===== src/rtl/seg7_pkg.sv =====
// Shared seven-segment definitions: hex glyph table and polarity helper.
package seg7_pkg;

   localparam int SEG_W = 7;

   // Active-high {g,f,e,d,c,b,a} glyphs for hex digits 0..F.
   localparam logic [SEG_W-1:0] HEX_GLYPH [16] = '{
      7'h3F, 7'h06, 7'h5B, 7'h4F, 7'h66, 7'h6D, 7'h7D, 7'h07,
      7'h7F, 7'h6F, 7'h77, 7'h7C, 7'h39, 7'h5E, 7'h79, 7'h71
   };

   function automatic logic [SEG_W-1:0] seg_pol(
      input logic [SEG_W-1:0] glyph,
      input logic             active_low
   );
      return active_low ? ~glyph : glyph;
   endfunction

endpackage


===== src/rtl/seg7_hex_decode.sv =====
// Combinational hex-to-seven-segment decoder, active-high glyph output.
module seg7_hex_decode
   import seg7_pkg::*;
(
   input  logic [3:0]       digit_i,
   output logic [SEG_W-1:0] glyph_o
);

   assign glyph_o = HEX_GLYPH[digit_i];

endmodule


===== src/rtl/seg7_scan_driver.sv =====
// Multiplexed N-digit seven-segment scanner with blanking gap,
// frame-synchronous value update and leading-zero suppression.
module seg7_scan_driver
   import seg7_pkg::*;
#(
   parameter int NUM_DIGITS     = 4,
   parameter int REFRESH_DIV    = 50000,
   parameter int BLANK_CYCLES   = 500,
   parameter int SEG_ACTIVE_LOW = 1,
   parameter int AN_ACTIVE_LOW  = 1
) (
   input  logic                    clk,
   input  logic                    rst_n,
   input  logic [4*NUM_DIGITS-1:0] value,
   input  logic [NUM_DIGITS-1:0]   dp,
   input  logic                    load,
   input  logic                    enable,
   input  logic                    lz_en,
   output logic [SEG_W-1:0]        seg,
   output logic                    dp_out,
   output logic [NUM_DIGITS-1:0]   an,
   output logic                    frame_done
);

   localparam int CNT_W = $clog2(REFRESH_DIV);
   localparam int IDX_W = (NUM_DIGITS > 1) ? $clog2(NUM_DIGITS) : 1;
   localparam int VAL_W = 4 * NUM_DIGITS;
   localparam logic [CNT_W-1:0] CNT_LAST  = CNT_W'(REFRESH_DIV - 1);
   localparam logic [CNT_W-1:0] BLANK_END = CNT_W'(BLANK_CYCLES);
   localparam logic [IDX_W-1:0] IDX_LAST  = IDX_W'(NUM_DIGITS - 1);
   localparam logic SEG_INV = (SEG_ACTIVE_LOW != 0);
   localparam logic AN_INV  = (AN_ACTIVE_LOW != 0);

   logic [CNT_W-1:0]      cnt_q, cnt_d;
   logic [IDX_W-1:0]      idx_q, idx_d;
   logic [VAL_W-1:0]      sh_val_q, sh_val_d;
   logic [VAL_W-1:0]      disp_val_q, disp_val_d;
   logic [NUM_DIGITS-1:0] sh_dp_q, sh_dp_d;
   logic [NUM_DIGITS-1:0] disp_dp_q, disp_dp_d;
   logic                  pend_q, pend_d;
   logic [SEG_W-1:0]      seg_q, seg_d;
   logic                  dp_q, dp_d;
   logic [NUM_DIGITS-1:0] an_q, an_d;
   logic                  fd_q;

   logic                  slot_end;
   logic                  wrap;
   logic [IDX_W-1:0]      top_nz;
   logic                  lz_blank;
   logic [3:0]            nib;
   logic [SEG_W-1:0]      glyph;
   logic [NUM_DIGITS-1:0] sel;

   assign slot_end = (cnt_q == CNT_LAST);
   assign wrap     = slot_end && (idx_q == IDX_LAST);
   assign nib      = disp_val_q[idx_q*4 +: 4];

   seg7_hex_decode u_dec (
      .digit_i (nib),
      .glyph_o (glyph)
   );

   always_comb begin
      top_nz = '0;
      for (int i = 1; i < NUM_DIGITS; i++) begin
         if (disp_val_q[4*i +: 4] != 4'h0) top_nz = IDX_W'(i);
      end
   end

   assign lz_blank = lz_en && (idx_q > top_nz);

   always_comb begin
      sel        = '0;
      sel[idx_q] = 1'b1;
   end

   always_comb begin
      cnt_d      = slot_end ? '0 : cnt_q + 1'b1;
      idx_d      = idx_q;
      sh_val_d   = sh_val_q;
      sh_dp_d    = sh_dp_q;
      disp_val_d = disp_val_q;
      disp_dp_d  = disp_dp_q;
      pend_d     = pend_q;
      if (slot_end) idx_d = (idx_q == IDX_LAST) ? '0 : idx_q + 1'b1;
      if (wrap && pend_q) begin
         disp_val_d = sh_val_q;
         disp_dp_d  = sh_dp_q;
         pend_d     = 1'b0;
      end
      // A load on the wrap edge bypasses the shadow so it is not a frame late.
      if (load) begin
         sh_val_d = value;
         sh_dp_d  = dp;
         pend_d   = !wrap;
         if (wrap) begin
            disp_val_d = value;
            disp_dp_d  = dp;
         end
      end
   end

   always_comb begin
      seg_d = seg_pol(lz_blank ? '0 : glyph, SEG_INV);
      dp_d  = disp_dp_q[idx_q] ^ SEG_INV;
      if (!enable || cnt_q < BLANK_END) an_d = {NUM_DIGITS{AN_INV}};
      else an_d = sel ^ {NUM_DIGITS{AN_INV}};
   end

   always_ff @(posedge clk or negedge rst_n) begin
      if (!rst_n) begin
         cnt_q      <= '0;
         idx_q      <= '0;
         sh_val_q   <= '0;
         sh_dp_q    <= '0;
         disp_val_q <= '0;
         disp_dp_q  <= '0;
         pend_q     <= 1'b0;
         seg_q      <= {SEG_W{SEG_INV}};
         dp_q       <= SEG_INV;
         an_q       <= {NUM_DIGITS{AN_INV}};
         fd_q       <= 1'b0;
      end else begin
         cnt_q      <= cnt_d;
         idx_q      <= idx_d;
         sh_val_q   <= sh_val_d;
         sh_dp_q    <= sh_dp_d;
         disp_val_q <= disp_val_d;
         disp_dp_q  <= disp_dp_d;
         pend_q     <= pend_d;
         seg_q      <= seg_d;
         dp_q       <= dp_d;
         an_q       <= an_d;
         fd_q       <= wrap;
      end
   end

   assign seg        = seg_q;
   assign dp_out     = dp_q;
   assign an         = an_q;
   assign frame_done = fd_q;

endmodule

===== config.mk =====
export PLATFORM = asap7
export DESIGN_NAME = seg7_scan_driver
export DESIGN_NICKNAME = d
export VERILOG_FILES = /design/src/rtl/seg7_pkg.sv /design/src/rtl/seg7_hex_decode.sv /design/src/rtl/seg7_scan_driver.sv
export SDC_FILE = /design/constraint.sdc
export NUM_CORES = 1
export LEC_CHECK = 0
export BUFFER_PORTS_ARGS = -buffer_cell BUFx2_ASAP7_75t_R
export CAP_MARGIN = 20
export CORE_MARGIN = 1
export CORE_UTILIZATION = 35
export CORNER = BC
export DETAILED_ROUTE_END_ITERATION = 8
export GPL_ROUTABILITY_DRIVEN = 0
export GPL_TIMING_DRIVEN = 0
export SLEW_MARGIN = 10
export SYNTH_ARGS = -nofsm -noshare
export SYNTH_HDL_FRONTEND = slang
export SYNTH_SLANG_ARGS = --single-unit

===== constraint.sdc =====
# times in ps, capacitances in fF
create_clock -name clk -period 570 [get_ports clk]
set_input_delay 0 -clock clk [delete_from_list [all_inputs] [get_ports clk]]
set_output_delay 0 -clock clk [all_outputs]
set_load 2 [all_outputs]

==> flow_summary.toml, run 1 <==
[synth]
ys_ff_latch = 72
netlist_area_sq_um = 56.24
yosysSeqAreaShare_pct = 48.54
ys_types = 39
async_reset_ff_share_pct = 100.0
syn_inst = 350
synth_top_flop_cell = "DFFASRHQNx1"
yosysWarnings = 1
syn_avg_cell_area_sq_um = 0.1607

[worst_setup_path]
cp_max_fo = 10
endpoint_kind = "flip-flop"
cp_slowest_stage_delay_ps = 58
arrival_ps = 268
cp-start-kind = "flip-flop"
critical_path_class = "reg -> reg"
critPathSlowestCell = "DFFASRHQNx1"
cp_cell_sequence = "OR4x2 > NOR2x1 > AND3x1 > AND2x2 > BUFx2 > AO21x2"
crit_required_ps = 604

[timing]
setup_tns_ps = 0
hold_slack_ps = 2.261
fin_skew_ps = 3.894
fmax_ghz = 4.270
rsz0062_at_grt = "false"
final.min_clock_period_ps = 234.2
worstMarginPinSlew_ps = 50.85
maxSlewHeadroom_pct = 84.11
fin_crit_sh_pct = 41.08
maxSlewViolCount = 0
hold_viol_final = 0
setup_viol_count_final = 0

[grt]
grt_max_degree = 35
grt_pass1_vias = 3771
grt_pass1_wl_um = 1686
grt_overflow = 0
grt_use_total_pct = 6.104

[pwr]
peakVddDrop_uv = 1184
power_w = 0.0003301
static-leakage-power_nw = 37.00
power_density_nw_per_um2 = 4508

[cells_and_area]
layout-drive-gt1-share_pct = 39.68
finalNetCount = 578
synthToLayoutAreaGrowth_pct = 30.23
antenna_cells = 0
layout_commonest_cell = "BUFx2"
fillers = 795
stdcell_area_sq_um = 73.24
final_cell_mix = "132 x BUFx2, 72 x DFFASRHQNx1, 72 x TIEHIx1, 37 x OAI21x1, 29 x NOR2x1"

[drt]
drtIter0Drc = 66
viasPerCell = 5.971
wl_m4_um = 54
drt-pass1-iter-count = 3
drt-total-wl_um = 1008
route.m3.wl_um = 518
wl_m2_um = 399
vias = 3875
route.detailed.drc = 0
final_antenna_net_count = 0
wl_per_cell_um = 1.553

[clock_tree]
ctsLongestPathBuffers = 2
cts.sinks = 72
cts-resized-gates = 0
postCtsSetupBuffers = 0
cts_hold_buf = 79
cts_tree = "done"
path_clk_slew_ps = 17
insertion_delay_ps = 47
numCtsBuffers = 9
cts_root_buffer = "BUFx4"
htree_levels = 3

[placement]
port-buffer-count = 37
dpl_cell_area_sq_um = 65.36
dp.final_hpwl_um = 744.2

[floorplanning]
num_io_pins = 38
num_rows = 46
die_y_um = 14.68
coreArea_sq_um = 156.9
start_util_pct = 35.83
die-area_sq_um = 215.4
die_w_um = 14.68

[run_status]
outcome = "completed"

[min_path]
hp-class = "in -> reg"

[job]
drv_cap = 0
where the power goes:
part	total [W]	switching (W)	internal (W)
clock	0.000145	0.0000654	0.0000800
sequential	0.000141	0.00000490	0.000136
combinational	0.0000438	0.0000229	0.0000208
worst max-delay path: cells and delay by family, from the launching register on:
| kind | cells | cell delay, ps |
|---|---|---|
| and+or+nand+nor | 4 | 114 |
| DFF | 1 | 58 |
| buffers and inverters | 1 | 25 |
| AOI/OAI and AO/OA | 1 | 17 |
through the flow:
step,std cells,utilization (%),setup slack (ps)
after floorplan,421,-,351.2
after global placement,550,41.24,341.0
final,649,46.66,335.8
after CTS,646,46.53,337.2
after global routing,649,46.66,329.1
after detailed placement,552,41.65,340.1
registers in the layout, indices dropped and copies added (netlist names):
name	count
an	4
pend_q	1
disp_val_q	16
seg	7
cnt_q	16
sh_val_q	16
frame_done	1
disp_dp_q	4
dp_out	1
idx_q	2
sh_dp_q	4
cells in the mapped netlist, types with 5 or more instances:
| master | count | area [sq um] |
|---|---|---|
| AND3x1 | 13 | 1.137 |
| XNOR2x2 | 6 | 0.9623 |
| AO21x2 | 9 | 0.9185 |
| OR2x2 | 5 | 0.4374 |
| AOI211x1 | 11 | 1.925 |
| OR4x1 | 5 | 0.5103 |
| INVx1 | 25 | 1.094 |
| OAI21x1 | 37 | 4.316 |
| OR3x1 | 11 | 0.9623 |
| AO21x1 | 16 | 1.400 |
| DFFASRHQNx1 | 72 | 27.29 |
| AO211x2 | 9 | 2.100 |
| AND4x1 | 9 | 0.9185 |
| NOR2x1 | 29 | 2.537 |
| BUFx2 | 12 | 0.8748 |
| XOR2x2 | 5 | 0.8019 |
| AND2x2 | 17 | 1.487 |
| NAND2x1 | 24 | 2.100 |
layout make-up:
type | count | area, sq um | area share [%]
Tie cell | 72 | 3.149 | 4.300
Clock inverter | 1 | 0.08748 | 0.1195
Buffer | 16 | 1.400 | 1.911
Clock buffer | 14 | 1.808 | 2.469
Inverter | 27 | 1.210 | 1.652
Multi-Input combinational cell | 234 | 26.29 | 35.89
Sequential cell | 72 | 27.29 | 37.27
Timing Repair Buffer | 121 | 9.317 | 12.72
Tap cell | 92 | 2.683 | 3.663
logic make-up (layout without fill, tap and decap cells):
logic type                 Yosys count  count (layout)  share of synthesized area, %
and+or+nand+nor                    123             123                         20.53
AOI/OAI and AO/OA                   99              99                         22.84
DFF                                 72              72                         48.54
buffers and inverters               43             179                         4.641
xor gates and xnor gates            11              11                         3.137
adders and majority gates            1               1                        0.2333
other                                1              72                       0.07778
metal layers:
| metal | global-route usage (%) | part of all wire, % | up-vias |
|---|---|---|---|
| M6 | 0 | 0 | 0 |
| M4 | 1.805 | 5.4 | 34 |
| M5 | 2.521 | 3.6 | 0 |
| M1 | - | - | 1551 |
| M2 | 13.07 | 40 | 2171 |
| M7 | 0 | 0 | - |
| M3 | 12.41 | 51 | 119 |
path summary, 6_finish.rpt:
kind	start	endpoint	slack, ps	depth (start not counted)
max in group asynchronous	rst_n	seg[0]	467	8
min reg2reg	sh_val_q[14]	sh_val_q[14]	39	1
min	value[2]	sh_val_q[2]	2	6
min in group asynchronous	rst_n	cnt_q[15]	9	6
max reg2reg	cnt_q[0]	disp_val_q[6]	336	6
max	cnt_q[0]	disp_val_q[6]	336	6
(Power assumes the default switching activity.)
==> run 2, diff against run 1 <==
ABC_AREA = 1   (was default)
clock period = 240 ps   (was 570 ps; I/O delays follow)
==> run 2 against run 1 <==
Compared with the run above:
- highest routed layer unchanged
- register-to-register slack lost 320 ps
- utilization decreased by 1.2 points
- power grew 140%
- largest cell class is now multi-input gates
- synthesized area up 11%
- sequential share of layout area decreased by 3.2 points
- wire length grew 7.4%
==> flow_summary.toml, run 2 <==
[synth]
yosysMostFrequentCell = "NOR2x1"
synth.top_cells.by_count = "74 x NOR2x1, 72 x DFFASRHQNx1, 45 x INVx1"
syn_avg_cell_area_sq_um = 0.1448
netlist_area_sq_um = 62.55
yosysTopAreaCell = "DFFASRHQNx1"
async_reset_ff_share_pct = 100.0
yosysSeqAreaShare_pct = 43.64
synth_top_flop_cell = "DFFASRHQNx1"
synth_top_area_share_pct = 43.64
syn_inst = 432
yosysWarnings = 1
ys_types = 31
ys_ff_latch = 72
synth_area_leaders = "DFFASRHQNx1 44%, NOR2x1 10%, NOR2x2 6.5%"

[timing]
setup_viol_count_final = 0
rsz0062_at_grt = "false"
setup_tns_ps = 0
fin_crit_sh_pct = 94.97
hold_viol_final = 0
maxSlewHeadroom_pct = 78.44
fin_skew_ps = 2.398
final.min_clock_period_ps = 227.9
maxSlewViolCount = 0
worstMarginPinSlew_ps = 68.99
fmax_ghz = 4.387
hold_slack_ps = 3.061

[clock_tree]
cts_tree = "done"
insertion_delay_ps = 47
cts.sinks = 72
htree_levels = 3
cts-resized-gates = 0
cts_root_buffer = "BUFx4"
ctsLongestPathBuffers = 2
postCtsSetupBuffers = 0
path_clk_slew_ps = 18
cts_hold_buf = 90
numCtsBuffers = 9

[grt]
grt_pass1_wl_um = 1869
grt_pass1_vias = 4009
grt_overflow = 0
grt_use_total_pct = 6.150
grt_max_degree = 34

[job]
drv_cap = 0

[cells_and_area]
top_regs = "cnt_q (16), disp_val_q (16), sh_val_q (16)"
finalNetCount = 667
synthToLayoutAreaGrowth_pct = 28.14
final_cell_mix = "141 x BUFx2, 74 x NOR2x1, 72 x DFFASRHQNx1, 72 x TIEHIx1, 45 x INVx1"
stdcell_area_sq_um = 80.15
final_util_pct = 45.42
layout_commonest_cell = "BUFx2"
antenna_cells = 0
layout-drive-gt1-share_pct = 38.18

[worst_setup_path]
cp-start-kind = "flip-flop"
timing.rr.end = "disp_val_q[14]"
cp_max_fo = 10
regToRegSetupSlack_ps = 12
endpoint_kind = "flip-flop"
critical_path_class = "reg -> reg"
arrival_ps = 262
timing.rr.start = "cnt_q[7]"
cp_cell_sequence = "NAND2x2 > INVx1 > NAND2x1 > NOR2x1 > NAND3x2 > INVx5 > NAND2x2 > BUFx12f > NOR2x2 > NOR2x2"
cp_slowest_stage_delay_ps = 60
reg2regPathDepth = 10
crit_required_ps = 274
critPathSlowestCell = "DFFASRHQNx1"

[floorplanning]
num_rows = 49
num_io_pins = 38
die_y_um = 15.37
coreArea_sq_um = 176.5
start_util_pct = 35.45
die_w_um = 15.37
die-area_sq_um = 236.2

[drt]
final_antenna_net_count = 0
drtIter0Drc = 63
drt-pass1-iter-count = 3
wl_per_cell_um = 1.454
route.m3.wl_um = 531
wl_m2_um = 463
route.detailed.drc = 0
drt-total-wl_um = 1083
vias = 4190
wl_m4_um = 63
viasPerCell = 5.624

[min_path]
hp-class = "in -> reg"
min_to = "sh_dp_q[3]"
hold_depth = 5
min_from = "load"

[pwr]
clkPwrFrac_pct = 41.7
power_density_nw_per_um2 = 9954
comb_power_share_pct = 14.4
power_w = 0.0007978
seq_power_share_pct = 43.8
static-leakage-power_nw = 43.95
peakVddDrop_uv = 2833
switching_share_pct = 28.81
internal_power_w = 0.0005679
switchingPower_w = 0.0002299

[run_status]
outcome = "completed"

[placement]
dpl_cell_area_sq_um = 71.78
port-buffer-count = 36
dp.final_hpwl_um = 797.8
==> run 2: cell count changes after synthesis, sizes merged, moves of 16 or more <==
cell   before  now
NAND2      24   40
OAI21      37   18
NOR2       30  102
AO22        0   17
INV        27   50
AOI21       1   19
OA21        4   22
==> run 2: worst max-delay path by stage <==
stage | start | to | slack (ps) | cells past startpoint
floorplan | cnt_q[7] | disp_val_q[13] | 31 | 10
global route | cnt_q[7] | disp_val_q[12] | 2 | 10
detailed placement | cnt_q[7] | disp_val_q[14] | 14 | 10
finish | cnt_q[7] | disp_val_q[14] | 12 | 10
global placement | cnt_q[7] | disp_val_q[14] | 15 | 10
CTS | cnt_q[7] | disp_val_q[14] | 11 | 10
==> run 2: per-layer routing <==
metal | vias up | track usage [%] | part of all wire [%]
M1 | 1728 | - | -
M2 | 2312 | 14.27 | 43
M3 | 127 | 12.02 | 49
M4 | 23 | 1.806 | 5.8
M5 | 0 | 2.019 | 2.3
M6 | 0 | 0 | 0
M7 | - | 0 | 0
==> run 2: kinds of logic after synthesis <==
kind of cell	Yosys count	share of synthesized area [%]
simple gates	178	29.46
xor+xnor	7	1.795
other cells	1	0.06993
flops	72	43.64
buf+inv	69	6.783
compound gates	105	18.25
==> run 2: power groups by stage <==
stage                logic, W  registers [W]  clock network [W]
detailed placement  0.0000775       0.000359                  0
floorplan           0.0000496       0.000359                  0
CTS                  0.000114       0.000350           0.000340
global placement    0.0000723       0.000360                  0
global route         0.000121       0.000350           0.000354
finish               0.000115       0.000350           0.000333
==> run 2: cell type report <==
cell class / instances / area [sq um]
Timing Repair Buffer: 128 / 9.827
Fill cell: 889 / 96.32
Clock buffer: 13 / 1.531
Inverter: 50 / 2.362
Sequential cell: 72 / 27.29
Tap cell: 98 / 2.858
Tie cell: 72 / 3.149
Clock inverter: 3 / 0.2770
Multi-Input combinational cell: 290 / 30.97
Buffer: 19 / 1.881
==> run 2: worst max-delay path: cells and delay by family, from the launching register on <==
kind / cells / cell delay, ps
buffers and inverters: 3 / 46
flip-flops: 1 / 60
AND/OR/NAND/NOR: 7 / 103
==> run 2: through the flow <==
step,worst slack (ps),cells
after detailed placement,14.01,639
after CTS,10.79,745
final,12.07,745
after floorplan,30.62,503
after global routing,2.217,745
after global placement,14.61,637
